`src/rtl/hazard_forward_unit.sv`:
```
`default_nettype none
// ============================================================================
// Module : hazard_forward_unit
// Desc   : Decode-stage load-use stall, pipeline flush and registered
//          EX-stage forwarding-select controller.
// Rev    : 1.0  initial release
// ============================================================================
module hazard_forward_unit #(
  parameter int CNT_W  = 16,
  parameter int RA_REG = 31
) (
  input  logic             clk,
  input  logic             rst,
  input  logic             id_valid,
  input  logic [4:0]       rs,
  input  logic [4:0]       rt,
  input  logic [4:0]       rd,
  input  logic [1:0]       how_many_ops,
  input  logic [1:0]       op1_src,
  input  logic [1:0]       op2_src,
  input  logic             reg_write,
  input  logic [1:0]       reg_dest,
  input  logic             load_signal,
  input  logic [1:0]       jump,
  input  logic             ex_redirect,
  output logic             stall,
  output logic             flush_ifid,
  output logic             flush_idex,
  output logic [1:0]       fwd_a_sel,
  output logic [1:0]       fwd_b_sel,
  output logic [CNT_W-1:0] stall_count
);

  localparam logic [1:0]       c_fwd_none  = 2'b00;
  localparam logic [1:0]       c_fwd_exmem = 2'b01;
  localparam logic [1:0]       c_fwd_memwb = 2'b10;
  localparam logic [4:0]       c_ra_reg    = 5'(RA_REG);
  localparam logic [CNT_W-1:0] c_cnt_max   = '1;

  // Only EX and MEM producers are held: a WB producer never changes a select
  // because the register file writes before it is read.
  logic             r_ex_valid;
  logic [4:0]       r_ex_dst;
  logic             r_ex_load;
  logic             r_mem_valid;
  logic [4:0]       r_mem_dst;
  logic [1:0]       r_fwd_a;
  logic [1:0]       r_fwd_b;
  logic [CNT_W-1:0] r_stall_count;

  logic       w_src1_used;
  logic       w_src2_used;
  logic [4:0] w_src1;
  logic [4:0] w_src2;
  logic [4:0] w_dst;
  logic       w_record;
  logic       w_a_ex;
  logic       w_a_mem;
  logic       w_b_ex;
  logic       w_b_mem;
  logic       w_stall;
  logic       w_enter;
  logic [1:0] w_a_sel;
  logic [1:0] w_b_sel;

  function automatic logic hit(input logic used, input logic [4:0] src,
                               input logic slot_valid, input logic [4:0] slot_dst);
    return used && (src != 5'd0) && slot_valid && (src == slot_dst);
  endfunction

  always_comb begin
    w_src1_used = (how_many_ops != 2'd0);
    w_src2_used = (how_many_ops == 2'd2);
    w_src1      = (op1_src == 2'b01) ? rt : rs;
    w_src2      = (op2_src == 2'b10) ? rd : rt;

    w_dst = 5'd0;
    case (reg_dest)
      2'b00:   w_dst = rt;
      2'b01:   w_dst = rd;
      2'b10:   w_dst = c_ra_reg;
      default: w_dst = 5'd0;
    endcase
    w_record = reg_write && (w_dst != 5'd0);

    w_a_ex  = hit(w_src1_used, w_src1, r_ex_valid,  r_ex_dst);
    w_a_mem = hit(w_src1_used, w_src1, r_mem_valid, r_mem_dst);
    w_b_ex  = hit(w_src2_used, w_src2, r_ex_valid,  r_ex_dst);
    w_b_mem = hit(w_src2_used, w_src2, r_mem_valid, r_mem_dst);

    w_stall = id_valid && r_ex_load && (w_a_ex || w_b_ex) && !ex_redirect;
    w_enter = id_valid && !w_stall && !ex_redirect;

    // An EX-slot match at capture time is never a load (that case stalls).
    w_a_sel = w_a_ex ? c_fwd_exmem : (w_a_mem ? c_fwd_memwb : c_fwd_none);
    w_b_sel = w_b_ex ? c_fwd_exmem : (w_b_mem ? c_fwd_memwb : c_fwd_none);
  end

  always_ff @(posedge clk or posedge rst) begin
    if (rst) begin
      r_ex_valid    <= 1'b0;
      r_ex_dst      <= 5'd0;
      r_ex_load     <= 1'b0;
      r_mem_valid   <= 1'b0;
      r_mem_dst     <= 5'd0;
      r_fwd_a       <= c_fwd_none;
      r_fwd_b       <= c_fwd_none;
      r_stall_count <= '0;
    end else begin
      r_mem_valid <= r_ex_valid;
      r_mem_dst   <= r_ex_dst;
      if (w_enter) begin
        r_ex_valid <= w_record;
        r_ex_dst   <= w_dst;
        r_ex_load  <= w_record && load_signal;
        r_fwd_a    <= w_a_sel;
        r_fwd_b    <= w_b_sel;
      end else begin
        r_ex_valid <= 1'b0;
        r_ex_dst   <= 5'd0;
        r_ex_load  <= 1'b0;
        r_fwd_a    <= c_fwd_none;
        r_fwd_b    <= c_fwd_none;
      end
      if (w_stall && (r_stall_count != c_cnt_max)) begin
        r_stall_count <= r_stall_count + 1'b1;
      end
    end
  end

  assign stall       = w_stall;
  assign flush_idex  = ex_redirect;
  assign flush_ifid  = ex_redirect || ((jump == 2'b01) && id_valid && !w_stall);
  assign fwd_a_sel   = r_fwd_a;
  assign fwd_b_sel   = r_fwd_b;
  assign stall_count = r_stall_count;

endmodule
`default_nettype wire

```
`config.mk`:
```
export PLATFORM = ihp-sg13g2
export DESIGN_NAME = hazard_forward_unit
export DESIGN_NICKNAME = d
export VERILOG_FILES = /design/src/rtl/hazard_forward_unit.sv
export SDC_FILE = /design/constraint.sdc
export NUM_CORES = 1
export LEC_CHECK = 0
export BUFFER_PORTS_ARGS = -buffer_cell sg13g2_buf_2
export CAP_MARGIN = 20
export CORE_MARGIN = 35
export CORE_UTILIZATION = 35
export DETAILED_ROUTE_END_ITERATION = 10
export MAX_ROUTING_LAYER = Metal4
export PLACE_DENSITY = 0.56
export SKIP_LAST_GASP = 1
export SLEW_MARGIN = 5
export SYNTH_ARGS = -nofsm -noshare
export SYNTH_HDL_FRONTEND = slang
export SYNTH_SLANG_ARGS = --single-unit
```
`constraint.sdc`:
```
create_clock -name clk -period 4 [get_ports clk]
set_clock_uncertainty 0.05 [all_clocks]
set_input_delay 0.2 -clock clk [delete_from_list [all_inputs] [get_ports clk]]
set_output_delay 0.2 -clock clk [all_outputs]
set_load 0.1 [all_outputs]
```
==> summary.md, run 1 <==
| Metric | Value |
|---|---|
| Count of final hold-check violations | 0 |
| Post-CTS sizing | 0 |
| Share of cells above drive strength 1 | 0.226 |
| Die Area | 0.0302 mm² |
| Leak pwr | 370 nW |
| Vias in the first global route | 2018 |
| Critical path capture point type | primary output |
| Initial Utilization | 0.371 |
| Arrival time at the worst endpoint | 1.79 ns |
| DRT antenna net count | 0 |
| Ranking of synthesized cells by area | dfrbpq_1 (43%), xor2_1 (8.8%), mux2_1 (4.3%) |
| Peak VDD IR | 2.22 mV |
| Slew margin rel. | 0.833 |
| Depth of the worst hold-timing path | 3 |
| Port Buffers | 53 |
| Drt first-iter violations | 95 |
| Area share of the largest cell type after synthesis | 0.428 |
| Max-slew violations | 0 |
| Initial antenna violation count | 0 |
| Syn avg cell area | 16.2 µm² |
| CTS tree | done |
| Fin crit share | 0.509 |
| Yosys cell types | 31 |
| Clock power share | 0.244 |
| CP max FO | 8 |
| Area Overhead vs Synth | 16.8% |
| Highest clock rate | 491 MHz |
| Power share of the sequential group | 0.654 |
| Worst-Margin Slew | 0.418 ns |
| Sw Share | 0.181 |
| Total core area | 0.0102 mm² |
| Largest net degree at the start of global routing | 9 |
| Critical Path Start Type | primary input |
| Die W | 174 µm |
| Filler cell count | 674 |
| Max-fanout violation count | 0 |
| Seq/Total Area, Yosys | 0.428 |
| WL/cell | 29.9 µm |
| Antenna Cells | 0 |
| Total power | 0.698 mW |
| CTS clk-pin slew, worst paths | 0.04 ns |
| Combinational Power Share | 0.102 |
| CP top delay family | simple AND/OR/NAND/NOR gates |
| Clock Tree Root | buf_4 |
| Num CTS Buffers | 9 |
| Cell mode on critical path | buf_2 |
| First-pass GRT wire length | 13.9 mm |
| Metal4 routed WL | 136 µm |
| Final net count | 331 |
| Synth top cells by count | dfrbpq_1 (33), xor2_1 (23), nand2b_1 (18) |
| Final Non-Filler Cells | 305 |
| Via count | 1896 |
| Clock Latency Late Sink | 0.22 ns |
| WP buf/inv | 3 |
| Hold_buf cts | 0 |
| Yosys reg bits | 33 |
| GPL Wtd Cong | 0.619 |
| Crit path required time | 3.75 ns |
| Die height | 174 µm |
| Synth warnings | 1 |
| Hold WS | 0.0834 ns |
| TritonRoute pass-1 iters | 4 |
| Setup TNS | 0 ns |
| Final wirelength | 9.13 mm |
| WS Path Type | in -> out |
| Routed vias/inst | 6.22 |
| Post-route DRC | 0 |
| Worst reg2reg path depth | 8 |
| Gr usage total | 0.0560 |
| Footprint of the multi-input gates | 0.00200 mm² |
| Worst path cell trace | buf_2, nor2b_1, mux2_1, a21o_1, nor3_1, a21oi_2, buf_1, nor2_1, buf_2 |
| Row cnt | 26 |
| Metal3 WL | 4.25 mm |
| Internal | 0.571 mW |
| Number of cells on the critical path | 9 |
| Mapped cell area | 0.00378 mm² |
| RSZ-0062 raised after global routing | no |
| Psw | 0.127 mW |
| Post-CTS Setup Inserts | 0 |
| Setup violators final | 0 |
| Top FF cell, synth | dfrbpq_1 |
| Bufs on Longest Clock Path | 2 |
| Inst Count DP | 289 |
| Tapcells inserted | 0 |
| Metal2 WL | 4.75 mm |
| Tmin final | 2.04 ns |
| Max Cap Viol | 0 |
| Clock sinks | 33 |
| I/O pins | 54 |
| Total gr overflow | 0 |
| Storage element area | 0.00162 mm² |
| Synthesized netlist cell count | 233 |
| Hold Crit Class | in -> reg |
| H-tree Lvls | 3 |
| Crit path max-delay cell type | nor2b_1 |
| Most common cell in the netlist | dfrbpq_1 |
| Slowest stage delay, CP | 0.35 ns |
| Cell taking the most area after synthesis | dfrbpq_1 |
| Syn Nets | 264 |
| Outcome | finished clean |
| PD cells | 158 mW/mm² |
| Post-DP HPWL | 7.47 mm |
## layout make-up
cell class,instances,area share
multi-input combinational,180,0.453
sequential,33,0.367
timing repair buffer,63,0.126
clock buffer,9,0.0296
inverter,13,0.0160
clock inverter,7,0.00864
## flip-flops by register name (all words and copies together) (netlist names)
name and flops:
r_mem_dst 5, r_ex_dst 5, fwd_a_sel 2, r_mem_valid 1, r_ex_valid 1, r_ex_load 1
stall_count 16, fwd_b_sel 2
## cell usage in the layout, fill, tap and decap left out, types with 4 or more instances in the layout
master and instances:
inv_1 20, xor2_1 23, mux2_1 9, a22oi_1 6, nand3_1 7, and4_1 4
nor2b_1 9, buf_1 10, o21ai_1 8, nor2_1 10, nand2_1 16, dfrbpq_1 33
xnor2_1 7, buf_4 9, nand4_1 12, a21oi_1 5, nor4_1 11, buf_2 53
nand2b_1 18, a221oi_1 4, nor3_1 14
## worst min-delay path, delay by kind of cell
kind,cells,cell delay (ns)
buffers and inverters,2,0.09
and+or+nand+nor,1,0.03
## stage by stage
stage	util	worst slack (ns)	cell area (µm²)
after floorplan	-	2.04	3780
after global placement	0.416	2.01	4240
after detailed placement	0.416	1.97	4240
after CTS	0.433	1.96	4410
after global routing	0.433	1.84	4410
final	0.433	1.96	4410
## path summary, 6_finish.rpt
kind                                     start              to  slack, ns
worst max-delay path                op2_src[1]           stall       1.96
max in group asynchronous                  rst  stall_count[0]       3.07
min in group asynchronous                  rst     r_ex_dst[3]       0.30
worst min-delay path               load_signal       r_ex_load       0.08
worst max register to register  stall_count[1]  stall_count[6]       2.05
worst min register to register      r_ex_valid     r_mem_valid       0.22
## power groups by stage
stage | clock network (mW) | registers (mW) | logic, mW
finish | 0.170 | 0.457 | 0.0715
floorplan | 0 | 0.461 | 0.0461
detailed placement | 0 | 0.462 | 0.0714
global route | 0.191 | 0.457 | 0.0784
global placement | 0 | 0.462 | 0.0708
CTS | 0.177 | 0.457 | 0.0718
## kinds of logic after synthesis
logic type,Yosys count,share of synthesized area
AO/OA/AOI/OAI,26,0.0744
XOR/XNOR,30,0.115
buffers and inverters,20,0.0423
flip-flops,33,0.428
multiplexers,9,0.0433
AND/OR/NAND/NOR,115,0.297
## metal layers
metal | share of wire | global-route usage | up-vias
Metal4 | 0.015 | 0 | 0
Metal3 | 0.47 | 0.0674 | 19
Metal2 | 0.52 | 0.0975 | 893
Metal1 | - | - | 984
Metal5 | 0 | - | -
Power figures use the tool's default switching activity.
==> run 2: changes to the inputs <==
==> constraint.sdc (replaced) <==
create_clock -name clk -period 2.1 [get_ports clk]
set_clock_uncertainty 0.05 [all_clocks]
set_input_delay 0.105 -clock clk [delete_from_list [all_inputs] [get_ports clk]]
set_output_delay 0.105 -clock clk [all_outputs]
set_load 0.1 [all_outputs]
==> summary.md, run 2 (synthesis gave the netlist of run 1 again) <==
| Metric | Value |
|---|---|
| Outcome | finished clean |
| Crit path max-delay cell type | dfrbpq_1 |
| Port Buffers | 53 (unchanged) |
| Worst path cell trace | nand2b_1, nand4_1, a22oi_1, and4_1, a21oi_2, buf_1, o21ai_1, nand2b_1, buf_2 |
| Critical Path Start Type | register |
| Num CTS Buffers | 9 (unchanged) |
| Tapcells inserted | 0 (unchanged) |
| Leak pwr | 369 nW (-0.23%) |
| Clock Latency Late Sink | 0.22 ns (about the same) |
| Antenna Cells | 0 (unchanged) |
| First-pass GRT wire length | 13.5 mm (-2.9%) |
| Peak VDD IR | 3.40 mV (+53%) |
| Worst reg2reg path depth | 9 (+1) |
| Post-DP HPWL | 7.38 mm (-1.3%) |
| Initial Utilization | 0.371 (unchanged) |
| Setup TNS | 0 ns (unchanged) |
| Max-fanout violation count | 0 (unchanged) |
| Slowest stage delay, CP | 0.25 ns (-0.10 ns) |
| Routed vias/inst | 5.91 (-4.9%) |
| Highest clock rate | 525 MHz |
| Tmin final | 1.91 ns |
| RSZ-0062 raised after global routing | no |
| Final wirelength | 8.91 mm (-2.4%) |
| Number of cells on the critical path | 9 (unchanged) |
| Via count | 1856 (-2.1%) |
| Bufs on Longest Clock Path | 2 (unchanged) |
| I/O pins | 54 (unchanged) |
| Cell mode on critical path | nand2b_1 |
| Crit path required time | 1.95 ns (-1.80 ns) |
| Commonest cells after routing, fill and taps aside | buf_2 (54), dfrbpq_1 (33), xor2_1 (23) |
| DRT antenna net count | 0 (unchanged) |
| CP top delay family | simple AND/OR/NAND/NOR gates |
| Die W | 174 µm (unchanged) |
| Setup violators final | 0 (unchanged) |
| Vias in the first global route | 2008 (-0.50%) |
| Max-slew violations | 0 (unchanged) |
| Post-route DRC | 0 (unchanged) |
| Pre-CTS setup slack | 0.273 ns (-1.69 ns) |
| Max Cap Viol | 0 (unchanged) |
| Initial antenna violation count | 0 (unchanged) |
| Row cnt | 26 (unchanged) |
| Total gr overflow | 0 (unchanged) |
| TritonRoute pass-1 iters | 4 (unchanged) |
| H-tree Lvls | 3 (unchanged) |
| Clock sinks | 33 (unchanged) |
| Gr usage total | 0.0554 (-0.000568) |
| Critical path capture point type | primary output |
| Metal4 routed WL | 75 µm (-45%) |
| Die height | 174 µm (unchanged) |
| Area Overhead vs Synth | 19.3% |
| Flop2flop setup slack | 0.33 ns (-1.72 ns) |
| Drt first-iter violations | 74 (-22%) |
| WS Path Type | reg -> out |
| PD cells | 295 mW/mm² (+87%) |
| Slew margin rel. | 0.889 (+0.0561) |
| Largest net degree at the start of global routing | 9 (unchanged) |
| CTS tree | done |
| Metal3 WL | 3.99 mm (-6.0%) |
| Depth of the worst hold-timing path | 2 (-1) |
| Post-CTS sizing | 0 (unchanged) |
| Clock Tree Root | buf_4 |
| Count of final hold-check violations | 0 (unchanged) |
| Final net count | 340 (+2.7%) |
| CP max FO | 8 (unchanged) |
| WL/cell | 28.4 µm (-5.2%) |
| Arrival time at the worst endpoint | 1.75 ns (-0.04 ns) |
| GPL Wtd Cong | 0.625 (+1.1%) |
| Worst-Margin Slew | 0.278 ns (-0.141 ns) |
| Die Area | 0.0302 mm² (unchanged) |
| WP buf/inv | 2 (-1) |
| CTS clk-pin slew, worst paths | 0.04 ns (about the same) |
| Fin crit share | 0.908 |
| Share of cells above drive strength 1 | 0.223 (-0.00330) |
| Hold Crit Class | in -> reg |
| Commonest non-fill, non-tap cell in the layout | buf_2 |
| Slack of the critical path | 0.194 ns (-1.77 ns) |
| Metal2 WL | 4.84 mm (+2.0%) |
| Max FFs per register | 16 (unchanged) |
| Total core area | 0.0102 mm² (unchanged) |
run 2: layout make-up:
class / instances / area, µm²
clock inverters: 7 / 38.1
fillers: 664 / 5690
flip-flops and latches: 33 / 1620
multi-input cells: 180 / 2000
inverters: 13 / 70.8
repair buffers: 72 / 648
clock buffers: 9 / 131
run 2: final timing paths:
kind,start,end
setup reg to reg,r_ex_dst[2],r_ex_load
hold / removal,reg_dest[0],r_ex_dst[0]
setup / recovery,r_ex_dst[2],flush_ifid
hold reg to reg,r_ex_valid,r_mem_valid
max in group asynchronous,rst,stall_count[3]
min in group asynchronous,rst,stall_count[14]
run 2: worst register-to-register path: stages (launching register included):
cell           delay [ns]
dfrbpq_1             0.25
nand2b_1             0.12
nand4_1              0.13
a22oi_1              0.14
and4_1               0.22
a21oi_2              0.10
o21ai_1              0.11
buf_2                0.12
nor3_1               0.04
dlygate4sd3_1        0.37
run 2: per-stage QoR:
stage | cell area [µm²] | util | hold slack [ns] | power [mW] | cells
global route | 4500 | 0.442 | 0.0246 | 1.38 | 314
finish | 4500 | 0.442 | 0.0348 | 1.33 | 314
detailed placement | 4270 | 0.419 | 0.210 | 1.02 | 293
CTS | 4490 | 0.440 | 0.0276 | 1.34 | 312
global placement | 4270 | 0.419 | 0.210 | 1.02 | 293
floorplan | 3780 | - | 0.142 | 0.965 | 233
run 2: where the power goes:
group          internal, mW  total [mW]  switching (mW)
logic                0.0645       0.141          0.0770
clock network         0.167       0.319           0.152
registers             0.861       0.870         0.00886
total                  1.09        1.33           0.238
run 2: timing repair:
item,in CTS,in global routing
endpoints found under the setup margin,0,1
setup buffers,0,2
hold buffers,3,0
endpoints found under the hold margin,2,0
run 2: routing by layer:
layer / part of all wire / up-vias / GRT usage
Metal5: 0 / - / -
Metal4: 0.0084 / 0 / 0
Metal3: 0.45 / 21 / 0.0638
Metal2: 0.54 / 821 / 0.100
Metal1: - / 1014 / -
==> run 3: changes to the inputs <==
--- a/config.mk
+++ b/config.mk
@@ -5,6 +5,7 @@
 export SDC_FILE = /design/constraint.sdc
 export NUM_CORES = 1
 export LEC_CHECK = 0
+export ABC_AREA = 1
 export BUFFER_PORTS_ARGS = -buffer_cell sg13g2_buf_2
 export CAP_MARGIN = 20
 export CORE_MARGIN = 35
==> summary.md, run 3 <==
| Metric | Value |
|---|---|
| Storage element area | 0.00162 mm² (unchanged) |
| Syn avg cell area | 14.4 µm² (-11%) |
| I/O pins | 54 (unchanged) |
| Clock Tree Root | buf_4 |
| Setup TNS | 0 ns (unchanged) |
| Peak VDD IR | 2.38 mV (-30%) |
| Total gr overflow | 0 (unchanged) |
| Cell taking the most area after synthesis | dfrbpq_1 |
| Die Area | 0.0290 mm² (-3.9%) |
| DRT antenna net count | 0 (unchanged) |
| Share of cells above drive strength 1 | 0.218 (-0.00541) |
| Most common cell in the netlist | nand2_1 |
| PD cells | 301 mW/mm² (+1.8%) |
| Combinational Power Share | 0.087 (-0.019) |
| Post-DP HPWL | 6.46 mm (-12%) |
| Hold WS | 0.0895 ns (+0.0547 ns) |
| Area Overhead vs Synth | 21.9% |
| Die height | 170 µm (-2.0%) |
| Syn Nets | 276 (+4.5%) |
| Crit path max-delay cell type | dfrbpq_1 |
| Max-slew violations | 0 (unchanged) |
| Inst Count DP | 309 (+5.5%) |
| Critical Path Start Type | register |
| Initial antenna violation count | 0 (unchanged) |
| Final wirelength | 7.67 mm (-14%) |
| Count of final hold-check violations | 0 (unchanged) |
| Crit path required time | 2.15 ns (+0.20 ns) |
| Clock power share | 0.243 (+0.003) |
| Post-synthesis simple-gate area fraction | 0.326 (+0.0295) |
| Max FFs per register | 16 (unchanged) |
| Commonest cells after routing, fill and taps aside | nand2_1 (65), buf_2 (55), dfrbpq_1 (33) |
| Area fraction in compound gates after synthesis | 0.0508 (-0.0236) |
| Final Non-Filler Cells | 331 (+5.4%) |
| Clock sinks | 33 (unchanged) |
| Total core area | 0.00948 mm² (-7.0%) |
| Setup violators final | 0 (unchanged) |
| Routed vias/inst | 5.19 (-12%) |
| Arrival time at the worst endpoint | 1.89 ns (+0.14 ns) |
| Filler cell count | 631 (-5.0%) |
| Main combinational cell family by area after synthesis | simple AND/OR/NAND/NOR gates |
| Hold Crit Class | in -> reg |
| Largest net degree at the start of global routing | 9 (unchanged) |
| Top FF cell, synth | dfrbpq_1 |
| Psw | 0.219 mW (-8.1%) |
| Leak pwr | 333 nW (-9.6%) |
| Worst-Margin Slew | 0.258 ns (-0.0200 ns) |
| Sw Share | 0.169 (-0.00979) |
| Max Cap Viol | 0 (unchanged) |
| Footprint of the multi-input gates | 0.00171 mm² (-15%) |
| Row cnt | 25 (-3.8%) |
| CTS clk-pin slew, worst paths | 0.04 ns (about the same) |
| Slowest stage delay, CP | 0.24 ns (about the same) |
| Outcome | finished clean |
| Gr usage total | 0.0512 (-0.00423) |
| Critical path capture point type | register |
| First-pass GRT wire length | 11.9 mm (-12%) |
| Internal | 1.08 mW (-1.6%) |
| Area share of the largest cell type after synthesis | 0.458 (+0.0299) |
| Clock Latency Late Sink | 0.22 ns (about the same) |
| RSZ-0062 raised after global routing | no |
| Num CTS Buffers | 9 (unchanged) |
| CP max FO | 6 (-2) |
| TritonRoute pass-1 iters | 4 (unchanged) |
| Drt first-iter violations | 61 (-18%) |
| Slew margin rel. | 0.897 (+0.00797) |
| Bufs on Longest Clock Path | 2 (unchanged) |
| Yosys cell types | 25 (-19%) |
| WL/cell | 23.2 µm (-18%) |
| Post-synthesis xor/xnor area fraction | 0.107 (-0.00839) |
| Ranking of synthesized cells by area | dfrbpq_1 (46%), nand2_1 (13%), xnor2_1 (6.6%) |
| Synth top cells by count | nand2_1 (65), dfrbpq_1 (33), inv_1 (24) |
| Synthesized netlist cell count | 245 (+5.2%) |
| Worst path cell trace | nand2_2, nor3_2, nand4_1, buf_2, nor3_2, nand4_1, nor3_2, nand3_1, nand2_2, buf_1, nand2_1, nand2_1 |
| Synth warnings | 1 (unchanged) |
| WS Path Type | reg -> reg |
| Initial Utilization | 0.372 (+0.00170) |
| Commonest non-fill, non-tap cell in the layout | nand2_1 |
| CTS tree | done |
| Port Buffers | 53 (unchanged) |
| Final net count | 357 (+5.0%) |
| Tapcells inserted | 0 (unchanged) |
| GPL Wtd Cong | 0.625 (about the same) |
| Die W | 170 µm (-2.0%) |
| H-tree Lvls | 3 (unchanged) |
| Highest clock rate | 545 MHz (+3.9%) |
| Via count | 1718 (-7.4%) |
| Tmin final | 1.84 ns (-0.0709 ns) |
| Yosys reg bits | 33 (unchanged) |
| Multiplexer share of the synthesized area | 0 (-0.0433) |
| Cell mode on critical path | nor3_2 |
| Post-route DRC | 0 (unchanged) |
| Max-fanout violation count | 0 (unchanged) |
| Antenna Cells | 0 (unchanged) |
| Seq/Total Area, Yosys | 0.458 (+0.0299) |
| Power share of the sequential group | 0.669 (+0.015) |
| Fin crit share | 0.874 (-0.0337) |
| Vias in the first global route | 1844 (-8.2%) |
| Mapped cell area | 0.00353 mm² (-6.5%) |
## run 3: changes by cell type after synthesis, sizes merged, moves of 11 or more
cell    delta
nand3     +15
inv       +11
xor2      -13
nor4      -13
nand2     +52
nand2b    -14
## run 3: final cells by class
type	instances	area share
clock inverter	7	0.00886
inverter	24	0.0304
timing repair buffer	76	0.158
multi-input combinational	182	0.397
sequential	33	0.376
clock buffer	9	0.0304
## run 3: worst paths after layout
kind	cells after the start	slack, ns	end	startpoint
max in group asynchronous	4	1.32	stall_count[13]	rst
hold / removal	3	0.09	r_ex_dst[1]	rd[1]
setup / recovery	12	0.26	stall_count[2]	stall_count[0]
hold reg to reg	0	0.19	r_mem_valid	r_ex_valid
setup reg to reg	12	0.26	stall_count[2]	stall_count[0]
min in group asynchronous	2	0.21	stall_count[6]	rst
## run 3: cells by family after synthesis
logic type	Yosys count
simple gates	138
buf+inv	30
xor+xnor	26
compound gates	18
flops	33
## run 3: power groups by stage
stage | clock network, mW | registers, mW | logic (mW)
floorplan | 0 | 0.875 | 0.0692
global placement | 0 | 0.876 | 0.110
detailed placement | 0 | 0.876 | 0.110
CTS | 0.325 | 0.866 | 0.113
global route | 0.352 | 0.866 | 0.125
finish | 0.315 | 0.866 | 0.113
## run 3: per-stage QoR
stage / util / instance area, µm² / total power [mW] / setup slack [ns]
4_1_cts: 0.451 / 4280 / 1.30 / 0.126
5_1_grt: 0.454 / 4300 / 1.34 / 0.0314
3_5_place_dp: 0.428 / 4060 / 0.986 / 0.137
6_report: 0.454 / 4300 / 1.29 / 0.264
2_1_floorplan: - / 3530 / 0.944 / 0.0148
3_3_place_gp: 0.428 / 4060 / 0.986 / 0.212
## run 3: worst max-delay path: cells and delay by family, from the launching register on
kind          cells  cell delay (ns)
buf+inv           2             0.24
flops             1             0.24
simple gates     10             1.19
## run 3: what timing repair did
| item | CTS | global route |
|---|---|---|
| setup buffers | 0 | 3 |
| resized for setup | 0 | 1 |
| hold buffers | 3 | 0 |
| setup endpoints to repair | 0 | 14 |
| hold endpoints to repair | 2 | 0 |
## run 3: layer usage
metal	up-vias	routed length, µm	track usage
Metal1	984	-	-
Metal2	728	4310	0.0946
Metal3	6	3340	0.0573
Metal4	0	26	0
Metal5	-	0	-
